`src/rtl/gamepad_pmod_pkg.sv`:
```
// Shared definitions for the gamepad pmod link: FSM state encoding,
// default frame geometry and the button bit positions used by the
// transmitter, receiver and decoder.
package gamepad_pmod_pkg;

  localparam int DEFAULT_BIT_WIDTH = 12;
  localparam int DEFAULT_CLK_DIV   = 4;

  localparam logic [2:0] ST_IDLE     = 3'd0;
  localparam logic [2:0] ST_SHIFT_LO = 3'd1;
  localparam logic [2:0] ST_SHIFT_HI = 3'd2;
  localparam logic [2:0] ST_LATCH    = 3'd3;
  localparam logic [2:0] ST_GAP      = 3'd4;

  // Button positions in the 12-bit word, MSB first on the wire
  localparam int BTN_B      = 11;
  localparam int BTN_Y      = 10;
  localparam int BTN_SELECT = 9;
  localparam int BTN_START  = 8;
  localparam int BTN_UP     = 7;
  localparam int BTN_DOWN   = 6;
  localparam int BTN_LEFT   = 5;
  localparam int BTN_RIGHT  = 4;
  localparam int BTN_A      = 3;
  localparam int BTN_X      = 2;
  localparam int BTN_L      = 1;
  localparam int BTN_R      = 0;

endpackage

```
`src/rtl/gamepad_pmod_transmitter.sv`:
```
// Serializes a parallel button word onto the pmod data/clock/latch lines.
// Each frame: BIT_WIDTH low/high clock phases (data MSB first, stable across
// the rising edge), one latch phase, one gap phase; every phase lasts
// CLK_DIV system clocks. All pmod lines are registered.
module gamepad_pmod_transmitter
  import gamepad_pmod_pkg::*;
#(
  parameter int BIT_WIDTH = DEFAULT_BIT_WIDTH,
  parameter int CLK_DIV   = DEFAULT_CLK_DIV
) (
  input  logic                 clk,
  input  logic                 reset,
  input  logic [BIT_WIDTH-1:0] buttons,
  input  logic                 send_req,
  output logic                 busy,
  output logic                 done,
  output logic                 pmod_data,
  output logic                 pmod_clk,
  output logic                 pmod_latch
);

  localparam int BIT_CNT_W = (BIT_WIDTH > 1) ? $clog2(BIT_WIDTH) : 1;
  localparam int DIV_W     = (CLK_DIV > 1) ? $clog2(CLK_DIV) : 1;

  logic [2:0]           state;
  logic [BIT_WIDTH-1:0] shreg;
  logic [BIT_CNT_W-1:0] bit_cnt;
  logic [DIV_W-1:0]     div;
  logic                 div_last;

  // Final cycle of the current phase
  always_comb begin
    div_last = (div == DIV_W'(CLK_DIV - 1));
  end

  // Frame FSM with inline phase divider and bit counter
  always_ff @(posedge clk) begin
    if (reset) begin
      state      <= ST_IDLE;
      shreg      <= '0;
      bit_cnt    <= '0;
      div        <= '0;
      busy       <= 1'b0;
      done       <= 1'b0;
      pmod_data  <= 1'b0;
      pmod_clk   <= 1'b0;
      pmod_latch <= 1'b0;
    end else begin
      done <= 1'b0;
      if (state != ST_IDLE) begin
        div <= div_last ? '0 : div + DIV_W'(1);
      end
      case (state)
        ST_IDLE: begin
          div <= '0;
          if (send_req) begin
            // MSB goes straight to the line; shreg keeps the whole word so
            // the next bit is always found at its top after each shift.
            shreg      <= buttons;
            pmod_data  <= buttons[BIT_WIDTH-1];
            pmod_clk   <= 1'b0;
            pmod_latch <= 1'b0;
            bit_cnt    <= BIT_CNT_W'(BIT_WIDTH - 1);
            busy       <= 1'b1;
            state      <= ST_SHIFT_LO;
          end
        end
        ST_SHIFT_LO: begin
          if (div_last) begin
            // Advance the shifter now; pmod_data stays held through the high phase
            shreg    <= shreg << 1;
            pmod_clk <= 1'b1;
            state    <= ST_SHIFT_HI;
          end
        end
        ST_SHIFT_HI: begin
          if (div_last) begin
            pmod_clk <= 1'b0;
            if (bit_cnt == '0) begin
              pmod_data  <= 1'b0;
              pmod_latch <= 1'b1;
              state      <= ST_LATCH;
            end else begin
              pmod_data <= shreg[BIT_WIDTH-1];
              bit_cnt   <= bit_cnt - BIT_CNT_W'(1);
              state     <= ST_SHIFT_LO;
            end
          end
        end
        ST_LATCH: begin
          if (div_last) begin
            pmod_latch <= 1'b0;
            state      <= ST_GAP;
          end
        end
        ST_GAP: begin
          if (div_last) begin
            busy  <= 1'b0;
            done  <= 1'b1;
            state <= ST_IDLE;
          end
        end
        default: begin
          busy       <= 1'b0;
          pmod_data  <= 1'b0;
          pmod_clk   <= 1'b0;
          pmod_latch <= 1'b0;
          state      <= ST_IDLE;
        end
      endcase
    end
  end

endmodule

```
`config.mk`:
```
export PLATFORM = ihp-sg13g2
export DESIGN_NAME = gamepad_pmod_transmitter
export DESIGN_NICKNAME = d
export VERILOG_FILES = /design/src/rtl/gamepad_pmod_pkg.sv /design/src/rtl/gamepad_pmod_transmitter.sv
export SDC_FILE = /design/constraint.sdc
export NUM_CORES = 1
export LEC_CHECK = 0
export BUFFER_PORTS_ARGS = -buffer_cell sg13g2_buf_1
export CAP_MARGIN = 20
export CORE_MARGIN = 17
export CORE_UTILIZATION = 50
export DETAILED_ROUTE_END_ITERATION = 12
export HOLD_SLACK_MARGIN = 0.05
export PLACE_DENSITY = 0.81
export SKIP_LAST_GASP = 1
export SLEW_MARGIN = 20
export SYNTH_ARGS = -nofsm -noshare
export SYNTH_HDL_FRONTEND = slang
export SYNTH_SLANG_ARGS = --single-unit
```
`constraint.sdc`:
```
create_clock -name clk -period 0.86 [get_ports clk]
set_input_delay 0.172 -clock clk [delete_from_list [all_inputs] [get_ports clk]]
set_output_delay 0.172 -clock clk [all_outputs]
set_load 0.05 [all_outputs]
```
### Word level (Yosys, flattened, before mapping)

Cells that the tools add are included.

| operators by class | value |
|---|---|
| $add $sub $neg | 2 |
| multipliers | 0 |
| div/mod/pow operators | 0 |
| $lt $le $gt $ge | 0 |
| equal/unequal tests | 12 |
| shift-type cells | 0 |
| multiplexer cells | 29 |
| bitwise gates (word level) | 5 |
| reduce and logical (&&, ||, !) cells | 18 |

Operator list:

| operator | number |
|---|---|
| 2-to-1 mux 12 bit | 2 |
| case mux 12 bit (2 select lines) | 1 |
| 2-to-1 mux 3 bit | 5 |
| case mux 3 bit (5 select lines) | 1 |
| != test 2 bit (second input constant) | 7 |
| 2-to-1 mux 4 bit | 3 |
| 2-to-1 mux 1 bit | 10 |
| AND reduction 5 bit | 2 |
| AND reduction 3 bit | 3 |
| case mux 1 bit (4 select lines) | 2 |
| case mux 4 bit (2 select lines) | 1 |
| AND reduction 4 bit | 2 |
| OR reduction 2 bit | 4 |
| equality test 3 x 2 -> 1 bit (second input constant) | 2 |
| case mux 1 bit (3 select lines) | 2 |
| OR reduction 3 bit | 2 |
| inverter 1 bit | 5 |
| logical NOT 4 bit | 1 |
| 2-to-1 mux 2 bit | 2 |
| nonzero test 2 bit | 2 |
| subtractor 4 x 1 -> 4 bit (second input constant) | 1 |
| equality test 3 x 1 -> 1 bit (second input constant) | 1 |
| equality test 3 bit (second input constant) | 1 |
| logical NOT 3 bit | 1 |
| 3 further kinds | 3 |

| storage, ports and cells | value |
|---|---|
| flip-flop bits (word level) | 26 |
| latch bits | 0 |
| RAM bits | 0 |
| ROM bits | 0 |
| input port bits | 15 |
| output and inout bits | 5 |
| logic and storage cells | 75 |
| memories | 0 |

### Logic depth before layout (Yosys ltp)

Gate-level depths: netlist of the first run.

| depth | value |
|---|---|
| depth after elaboration | 4 |
| mapped depth | 6 |
| mapped depth without buffers | 4 |

### Worst setup path after synthesis of the first run

No wires, ideal clock.

| path | value |
|---|---|
| kind | register to register |
| start | register state[2] |
| end | register bit_cnt[3] |
| setup time | 0.119 ns |
| arrival time | 0.780 ns |
| setup slack | -0.038 ns |
| stages on the path, launching flop included | 6 |
| buffers on the path | 1 |
| period minus slack after synthesis | 0.898 ns |
| path through | dfrbpq_1 > buf_2 > or2_1 > or4_1 > nand2b_1 > nor2b_1 |

| between the ends | value |
|---|---|
| cells in the longest elaborated chain, start to end | 3 |
| elaborated cells between the ends (all ways) | 8 |
| those cells by class | eq/ne (4); mux (1); reduce/logical (3) |

Ends and longest elaborated chain:

| item | line | source |
|---|---|---|
| start: declaration | gamepad_pmod_transmitter.sv:25 | `logic [2:0] state;` |
| start signal: assignment | gamepad_pmod_transmitter.sv:39 | `state <= ST_IDLE;` |
| start signal: assignment | gamepad_pmod_transmitter.sv:65 | `state <= ST_SHIFT_LO;` |
| start signal: assignment | gamepad_pmod_transmitter.sv:73 | `state <= ST_SHIFT_HI;` |
| equality test 3 x 2 -> 1 bit or logical NOT 3 bit (tied branches) | gamepad_pmod_transmitter.sv:53 | `case (state)` |
| != test 2 bit (no source line) or nonzero test 2 bit (tied branches) | n/a |  |
| AND reduction 4 bit (no source line) | n/a |  |
| end signal: assignment | gamepad_pmod_transmitter.sv:63 | `bit_cnt <= BIT_CNT_W'(BIT_WIDTH - 1);` |
| end signal: assignment | gamepad_pmod_transmitter.sv:85 | `bit_cnt <= bit_cnt - BIT_CNT_W'(1);` |
| end: declaration | gamepad_pmod_transmitter.sv:27 | `logic [BIT_CNT_W-1:0] bit_cnt;` |

Several ways; a longest one is shown, not always the timed one.
A chain may end at the register's enable or synchronous reset.

### Worst setup path in the final report of the first run

| path | value |
|---|---|
| start | register state[0] |
| end | register pmod_latch |

| between the ends | value |
|---|---|
| cells in the longest elaborated chain, start to end | 4 |
| elaborated cells between the ends (all ways) | 13 |
| those cells by class | eq/ne (8); mux (1); bitwise (1); reduce/logical (3) |

Ends and longest elaborated chain:

| item | line | source |
|---|---|---|
| equality test 3 bit or equality test 3 x 1 -> 1 bit (tied branches) | gamepad_pmod_transmitter.sv:53 |  |
| OR reduction 2 bit (no source line) | n/a |  |
| inverter 1 bit (no source line) | n/a |  |
| AND reduction 5 bit (no source line) | n/a |  |
| end signal: assignment | gamepad_pmod_transmitter.sv:47 | `pmod_latch <= 1'b0;` |
| end signal: assignment | gamepad_pmod_transmitter.sv:62 | `pmod_latch <= 1'b0;` |
| end signal: assignment | gamepad_pmod_transmitter.sv:81 | `pmod_latch <= 1'b1;` |
| end: declaration | gamepad_pmod_transmitter.sv:19 | `output logic pmod_latch` |

Several ways; a longest one is shown, not always the timed one.

==> metrics, run 1 <==
cell at the root of the clock tree sg13g2_buf_4; n_taps 0; Synth top area share 48.8%; clock skew after layout around 2.6 ps; grt total ovfl 0; global-route wire length before repair approximately 9000 um; post-synthesis compound-gate area fraction between 10% and 20%; average wire per cell in the routed design 21.8 um; combined buffer and inverter count along the critical path 3; Seq. cell area approximately 0.0013 sq mm; growth of design area from synthesis to finish 42.5%; via count of the first global-routing pass between 1,500 and 2,000; simple logic cell fraction of the synthesized area approximately a quarter; Max IR drop VDD between 6 and 7 mV; #FFs+latches synth 26; Final Slew Violations 0; total length of routed wires 6030 um; via/cell ratio just under 6; detailed placement HPWL ~4100 um; setup slack after placement -136 ps; maximum number of pins on one net before global-route repair 9; Detail Route Antenna Nets 0; pwr dens approximately 690 mW/mm^2; crit end category register; Critical Path, Cell by Cell buf_2 -> or2_1 -> nor2_2 -> buf_1 -> buf_1 -> nor4_1 -> a21o_1; floorplan die width 106 um; part of the Yosys area used for sequential elements between 40 and 50%; sink count of the clock tree 26; most used cells in the layout excluding fill and tap cells 70 x sg13g2_buf_1, 26 x sg13g2_tiehi, 22 x sg13g2_dfrbpq_1, 16 x sg13g2_a21oi_1, 16 x sg13g2_buf_2; Avg Inst Size Synth between 15 and 20 sq um; Yosys cell types 27; Fill cells slightly above 200; final number of hold-violating endpoints 0; max-cap violations 0; DRC violation count after routing 0; Diodes inserted 0; result of the run finished with violations; clock tree from TritonCTS built; Inserted Clock Buffers 5; post-synthesis instance area about 0.0026 sq mm; leakage power summed over all cells ~99 nW; I/O Pins 20; deepest level of the CTS H-tree 2; number of setup violations in the final report 21; worst hold path type primary input to register; category of the most critical setup path register to register; share of final-layout standard cells stronger than drive strength 1 a little over a fifth; share of the synthesized netlist area taken by xor and xnor gates 0.556%; global routing Metal2 resource utilization roughly a fifth; final worst-path setup slack -137 ps; Chip Height between 100 and 150 um; relative max-transition margin 91.1%; pins over their fanout limit 0; total routing resource utilization after global routing between 7 and 8%; # placed instances approximately 250; die area approximately 0.011 sq mm; setup TNS -1970 ps; delay of the slowest cell on the worst path ~200 ps; maximum clock rate 1000 MHz; final cell count without fillers about 280; number of warning messages in the yosys log 1; multi-input logic area 0.00127 sq mm; worst-skew pair later-pin latency approximately 200 ps; worst-path maximum fanout 5; GR Util Metal4 0.738%; post-synthesis mux area share 0%; setup repair after global routing missed its margin true; Final Wtd Congestion roughly 0.48; number of buffers between clock root and the deepest sink 2; Worst Hold Margin around 160 ps; global-route layer with the greatest usage Metal2; type of origin of the critical path register; required arrival time at the worst endpoint 950 ps; ratio of final minimum period to clock period 116%; quantity of I/O buffers inserted on ports 19; number of rows in the core area 18; drt pass-1 iters 4; dominant cell type by area after synthesis sg13g2_dfrbpq_1; CP dominant cell by count sg13g2_buf_1; cell family contributing the most delay on the critical path simple AND/OR/NAND/NOR gates; most common cell after layout, fill and taps aside sg13g2_buf_1; routing usage on Metal3 roughly 9.7%; initial antenna violation count 0; leading post-synthesis cells by cell area sg13g2_dfrbpq_1 49%, sg13g2_a221oi_1 7.2%, sg13g2_a21oi_1 6.6%; # nets final around 290; post-synthesis cell count between 150 and 200; CP arrival 1090 ps; largest family of logic cells by synthesized area simple AND/OR/NAND/NOR gates; clock-pin slew reported for the worst setup and hold paths after clock tree synthesis 50 ps; Core Area just under 0.005 sq mm; via count around 1,600; cell with the largest stage delay on the worst path sg13g2_dfrbpq_2; transition time of the tightest slew-check pin 224 ps; violated checks setup timing; Initial Util 53.7%; First DRT Iteration DRCs 169; Period minus WS final 997 ps
-- report_power, final --
part	internal (mW)	switching [mW]	total [mW]
Clock	0.222	0.260	0.482
Sequential	1.72	0.0254	1.74
Combinational	0.166	0.192	0.358
Total	2.10	0.478	2.58
-- layer usage --
| metal | up-vias | routed length (um) |
|---|---|---|
| Metal1 | 809 | - |
| Metal2 | 703 | 3060 |
| Metal3 | 96 | 2280 |
| Metal4 | 2 | 655 |
| Metal5 | - | 35 |
-- registers in the layout, indices dropped and copies added (netlist names) --
signal      flops
shreg          12
bit_cnt         4
state           3
div             2
busy            1
done            1
pmod_clk        1
pmod_data       1
pmod_latch      1
-- repair_timing --
action                                  CTS  global route
setup buffers                             6            15
pin swaps                                10            21
hold buffers                              0             0
endpoints found under the setup margin   21            22
gates resized for setup                   7            36
-- layout make-up --
class | instances | share of cell area, %
clock inverters | 2 | 0.293
flip-flops and latches | 26 | 34.4
tie cells | 26 | 5.07
multi-input cells | 117 | 34.1
clock buffers | 5 | 1.95
repair buffers | 96 | 23.4
inverters | 4 | 0.683
-- Yosys cell counts --
master	instances
sg13g2_buf_1	4
sg13g2_inv_1	3
sg13g2_tiehi	1
sg13g2_nor2_2	1
sg13g2_o21ai_1	8
sg13g2_a221oi_1	13
sg13g2_nor2b_2	1
sg13g2_and2_1	3
sg13g2_dfrbpq_1	26
sg13g2_nor4_1	4
sg13g2_and3_1	11
sg13g2_a21oi_1	19
sg13g2_nor3_1	8
sg13g2_inv_2	1
sg13g2_or4_1	2
sg13g2_buf_8	2
sg13g2_xnor2_1	1
sg13g2_a21o_1	2
sg13g2_nor2b_1	4
sg13g2_a22oi_1	1
sg13g2_nand2b_1	4
sg13g2_nand2_1	8
sg13g2_or2_1	2
sg13g2_nand3_1	8
sg13g2_nor2_1	17
sg13g2_buf_4	2
sg13g2_buf_2	4
-- stage by stage --
stage                     utilization [%]  cell area (sq um)  power [mW]
after floorplan                         -               2810        1.93
after global placement               67.7               3290        2.03
after detailed placement             67.7               3290        2.05
after CTS                            70.6               3430        2.54
after global routing                 76.4               3720        2.68
final                                76.4               3720        2.58
-- final timing paths --
check	end	cells past startpoint	startpoint	slack [ps]
setup / recovery	pmod_latch$_SDFFE_PP0P_	7	state[0]$_SDFFE_PP0P_	-140
hold / removal	shreg[0]$_SDFFE_PP0P_	3	buttons[0]	160
setup reg to reg	pmod_latch$_SDFFE_PP0P_	7	state[0]$_SDFFE_PP0P_	-140
hold reg to reg	pmod_clk$_SDFFE_PP0P_	2	pmod_clk$_SDFFE_PP0P_	300
-- cells by family after synthesis --
| kind of cell | count (synthesis) |
|---|---|
| and+or+nand+nor | 73 |
| buffers and inverters | 16 |
| other | 1 |
| DFF | 26 |
| AOI/OAI and AO/OA | 43 |
| xor gates and xnor gates | 1 |
-- worst register-to-register path: stages (launching register included) --
cell             delay [ps]
sg13g2_dfrbpq_2         200
sg13g2_buf_2             90
sg13g2_or2_1            120
sg13g2_nor2_2           140
sg13g2_buf_1            120
sg13g2_buf_1             70
sg13g2_nor4_1            30
sg13g2_a21o_1           110
Note: power is estimated with default switching activity, not from simulation.
==> run 2: changes to the inputs <==
Settings changed: MAX_ROUTING_LAYER from default to Metal4.
==> metrics, run 2 (synthesis gave the netlist of run 1 again) <==
Core Area just under 0.005 sq mm; crit end category register; Final Wtd Congestion between 0.5 and 0.6; First DRT Iteration DRCs ~150; max reg flops 12; category of the most critical setup path register to register; hold path endpoint shreg[0]$_SDFFE_PP0P_; number of rows in the core area 18; Inserted Clock Buffers 5; clock-pin slew reported for the worst setup and hold paths after clock tree synthesis ~50 ps; pwr dens roughly 700 mW/mm^2; type of origin of the critical path register; clock tree from TritonCTS built; drt pass-1 iters 4; ratio of final minimum period to clock period 119%; grt total ovfl 0; CP dominant cell by count sg13g2_buf_1; Period minus WS final 1020 ps; average wire per cell in the routed design 22.5 um; clock skew after layout 3.09 ps; relative max-transition margin slightly above 90%; global-route layer with the greatest usage Metal2; setup slack after placement -136 ps; Worst Hold Margin 154 ps; initial antenna violation count 0; worst-path maximum fanout 5; Detail Route Antenna Nets 0; violated checks setup timing; cell with the largest stage delay on the worst path sg13g2_dfrbpq_2; cell at the root of the clock tree sg13g2_buf_4; Max IR drop VDD a little under 6 mV; routing usage on Metal3 about a tenth; n_taps 0; growth of design area from synthesis to finish 42.3%; total routing resource utilization after global routing approximately a tenth; largest registers in the final layout shreg (12), bit_cnt (4), state (3); maximum clock rate around 980 MHz; leakage power summed over all cells roughly 100 nW; top register by number of flip-flops shreg; deepest level of the CTS H-tree 2; Critical Path, Cell by Cell buf_2 -> or2_1 -> nor2_2 -> buf_1 -> buf_1 -> nor4_1 -> a21o_1; die area between 0.01 and 0.015 sq mm; detailed placement HPWL roughly 4100 um; worst reg-to-reg path cell count 7; Initial Util 53.7%; reg2reg start state[0]$_SDFFE_PP0P_; result of the run finished with violations; required arrival time at the worst endpoint around 950 ps; via count of the first global-routing pass 1,518; worst min-delay path startpoint buttons[0]; CP arrival between 1000 and 1500 ps; Final Slew Violations 0; setup repair after global routing missed its margin true; Reg-to-Reg End pmod_latch$_SDFFE_PP0P_; I/O Pins 20; final number of hold-violating endpoints 0; total length of routed wires between 6000 and 7000 um; setup slack on the worst flop-to-flop path -160 ps; worst-skew pair later-pin latency 200 ps; most used cells in the layout excluding fill and tap cells 69 x sg13g2_buf_1, 26 x sg13g2_tiehi, 22 x sg13g2_dfrbpq_1, 16 x sg13g2_a21oi_1, 16 x sg13g2_buf_2; # nets final 290; share of final-layout standard cells stronger than drive strength 1 a little over a fifth; transition time of the tightest slew-check pin approximately 230 ps; number of setup violations in the final report 21; most common cell after layout, fill and taps aside sg13g2_buf_1; quantity of I/O buffers inserted on ports 19; global-route wire length before repair 9000 um; delay of the slowest cell on the worst path 200 ps; DRC violation count after routing 0; GR Util Metal4 less than 1%; maximum number of pins on one net before global-route repair 9; number of buffers between clock root and the deepest sink 2; Chip Height between 100 and 150 um; worst hold path type primary input to register; startpoint of the most critical setup path state[0]$_SDFFE_PP0P_; final worst-path setup slack -159 ps; floorplan die width 106 um; max-cap violations 0; Diodes inserted 0; sink count of the clock tree 26; global routing Metal2 resource utilization around a fifth; pins over their fanout limit 0; via/cell ratio 6.07; via count about 1,700; count of cells along the worst hold path 3
run 2: layer usage:
| layer | part of all wire, % | routed length [um] |
|---|---|---|
| Metal2 | 50 | 3120 |
| Metal3 | 38 | 2380 |
| Metal4 | 11 | 704 |
| Metal5 | 0 | 0 |
run 2: worst max-delay path: cells and delay by family, from the launching register on:
kind | cells | cell delay (ps)
DFF | 1 | 200
and+or+nand+nor | 3 | 310
buffers and inverters | 3 | 280
AOI/OAI and AO/OA | 1 | 110
run 2: through the flow:
stage               TNS, ps  cells  util (%)  power (mW)  area, sq um
floorplan              -281    185         -        1.93         2810
global placement      -1260    251      67.7        2.03         3290
detailed placement    -1970    251      67.7        2.05         3290
CTS                   -1320    263      70.6        2.54         3430
global route          -3460    275      76.3        2.68         3710
finish                -2310    275      76.3        2.59         3710
run 2: layout make-up:
| type | count | area [sq um] |
|---|---|---|
| Clock buffer | 5 | 72.6 |
| Clock inverter | 2 | 10.9 |
| Multi-Input combinational cell | 117 | 1270 |
| Tie cell | 26 | 189 |
| Sequential cell | 26 | 1280 |
| Fill cell | 204 | 1150 |
| Inverter | 4 | 25.4 |
| Timing Repair Buffer | 95 | 864 |
run 2: worst max path at each step:
stage	end	slack, ps
3_5_place_dp	shreg[1]$_SDFFE_PP0P_	-140
4_1_cts	shreg[5]$_SDFFE_PP0P_	-100
5_1_grt	shreg[2]$_SDFFE_PP0P_	-210
2_1_floorplan	bit_cnt[3]$_SDFFE_PP0P_	-40
6_report	pmod_latch$_SDFFE_PP0P_	-160
3_3_place_gp	shreg[1]$_SDFFE_PP0P_	-100
run 2: where the power goes:
group / total, mW / switching (mW) / internal (mW)
sequential: 1.74 / 0.0258 / 1.72
clock: 0.488 / 0.266 / 0.222
combinational: 0.360 / 0.194 / 0.166
run 2: what timing repair did:
action | in CTS | in global routing
resized for setup | 7 | 36
hold buffers | 0 | 0
setup buffers | 6 | 14
endpoints found under the setup margin | 21 | 22
pin swaps | 10 | 21
==> run 3: changes to the inputs <==
Settings changed: GPL_ROUTABILITY_DRIVEN from default to 0, PLACE_DENSITY 0.81 to 0.78.
Clock period 0.86 ns to 1 ns, I/O delays scaled along.
==> metrics, run 3 (synthesis gave the netlist of run 1 again) <==
result of the run finished clean; transition time of the tightest slew-check pin 219 ps; largest registers in the final layout shreg (12), bit_cnt (4), state (3); detailed placement HPWL between 3000 and 4000 um; CP arrival ~1100 ps; maximum clock rate between 1000 and 1500 MHz; clock skew after layout between 3 and 4 ps; DRC violation count after routing 0; max-cap violations 0; cell with the largest stage delay on the worst path sg13g2_dfrbpq_2; number of buffers between clock root and the deepest sink 2; worst reg-to-reg path cell count 6; CP dominant cell by count sg13g2_buf_2; most common cell after layout, fill and taps aside sg13g2_buf_1; setup repair after global routing missed its margin true; First DRT Iteration DRCs approximately 200; via count approximately 1,500; type of origin of the critical path register; # nets final 254; floorplan die width about 110 um; clock tree from TritonCTS built; worst-path maximum fanout 5; Chip Height around 110 um; Critical Path, Cell by Cell buf_2 -> or2_1 -> nor2_2 -> buf_2 -> nor2_1 -> a221oi_1; die area ~0.011 sq mm; required arrival time at the worst endpoint about 1100 ps; final number of hold-violating endpoints 0; clock-pin slew reported for the worst setup and hold paths after clock tree synthesis roughly 50 ps; Final Slew Violations 0; Inserted Clock Buffers 5; category of the most critical setup path register to register; grt total ovfl 0; Max IR drop VDD 7.08 mV; max reg flops 12; pwr dens about 660 mW/mm^2; via/cell ratio ~6.1; Diodes inserted 0; Metal4 wirelength from detailed routing about 400 um; top register by number of flip-flops shreg; worst-skew pair later-pin latency roughly 200 ps; deepest level of the CTS H-tree 2; most used cells in the layout excluding fill and tap cells 44 x sg13g2_buf_1, 26 x sg13g2_tiehi, 22 x sg13g2_dfrbpq_1, 18 x sg13g2_a21oi_1, 16 x sg13g2_nor2_1; growth of design area from synthesis to finish 25.2%; number of buffers added to fix hold violations after cts 0; average wire per cell in the routed design between 20 and 25 um; global-route wire length before repair between 8000 and 9000 um; n_taps 0; via count of the first global-routing pass roughly 1,400; pins over their fanout limit 0; total length of routed wires roughly 5300 um; worst hold path type primary input to register; number of setup violations in the final report 0; sum of internal, switching and leakage power 2.15 mW; delay of the slowest cell on the worst path about 200 ps; quantity of I/O buffers inserted on ports 19; crit end category register; Worst Hold Margin roughly 170 ps; setup TNS 0 ps; count of cells along the worst hold path 3; Top Layer Used Metal4; ratio of final minimum period to clock period 100%; cell at the root of the clock tree sg13g2_buf_4; wire length on Metal2 ~2800 um; I/O Pins 20; initial antenna violation count 0; Period minus WS final ~1000 ps; sink count of the clock tree 26; Metal3 WL post-DR roughly 2100 um; number of rows in the core area 18; Initial Util around 54%; drt pass-1 iters 4; maximum number of pins on one net before global-route repair 9; relative max-transition margin between 90 and 100%; share of final-layout standard cells stronger than drive strength 1 between 10% and 20%; leakage power summed over all cells ~120 nW; Core Area roughly 0.005 sq mm; Detail Route Antenna Nets 0; total routing resource utilization after global routing under 10%
==> run 3: metrics by stage <==
stage	utilization [%]	area, sq um	worst slack, ps	std cells
floorplan	-	2790	102	185
global placement	63.1	3070	13.8	226
detailed placement	63.1	3070	-7.52	226
CTS	65.1	3170	-4.47	233
global route	67.2	3270	-43.2	239
finish	67.2	3270	0.436	239
==> run 3: layer usage <==
layer	vias to the layer above	GRT usage (%)
Metal1	733	-
Metal2	644	17.4
Metal3	88	9.83
Metal4	0	0.521
Metal5	-	-
==> run 3: timing repair <==
action	CTS	global route
pin swaps	0	12
setup buffers	0	6
endpoints found under the setup margin	8	18
hold endpoints to repair	0	0
resized for setup	4	15
==> run 3: final cells by class <==
class	count	area, sq um
Clock buffer	5	72.6
Multi-Input combinational cell	117	1200
Timing Repair Buffer	59	495
Fill cell	243	1600
Clock inverter	2	10.9
Sequential cell	26	1280
Tie cell	26	189
Inverter	4	23.6
==> run 3: critical path, delay by kind of cell, from the launching register on <==
family / cells / cell delay, ps
simple gates: 3 / 260
flops: 1 / 200
buf+inv: 2 / 220
compound gates: 1 / 150
==> run 3: final timing paths <==
check	slack (ps)	end	start
min reg2reg	280	pmod_clk$_SDFFE_PP0P_	pmod_clk$_SDFFE_PP0P_
max reg2reg	0.4	shreg[5]$_SDFFE_PP0P_	state[1]$_SDFFE_PP0P_
max	0.4	shreg[5]$_SDFFE_PP0P_	state[1]$_SDFFE_PP0P_
min	170	shreg[0]$_SDFFE_PP0P_	buttons[0]
==> run 3: power by group <==
group / total [mW] / internal (mW) / switching [mW]
clock: 0.414 / 0.191 / 0.223
sequential: 1.50 / 1.48 / 0.0225
combinational: 0.240 / 0.0990 / 0.141
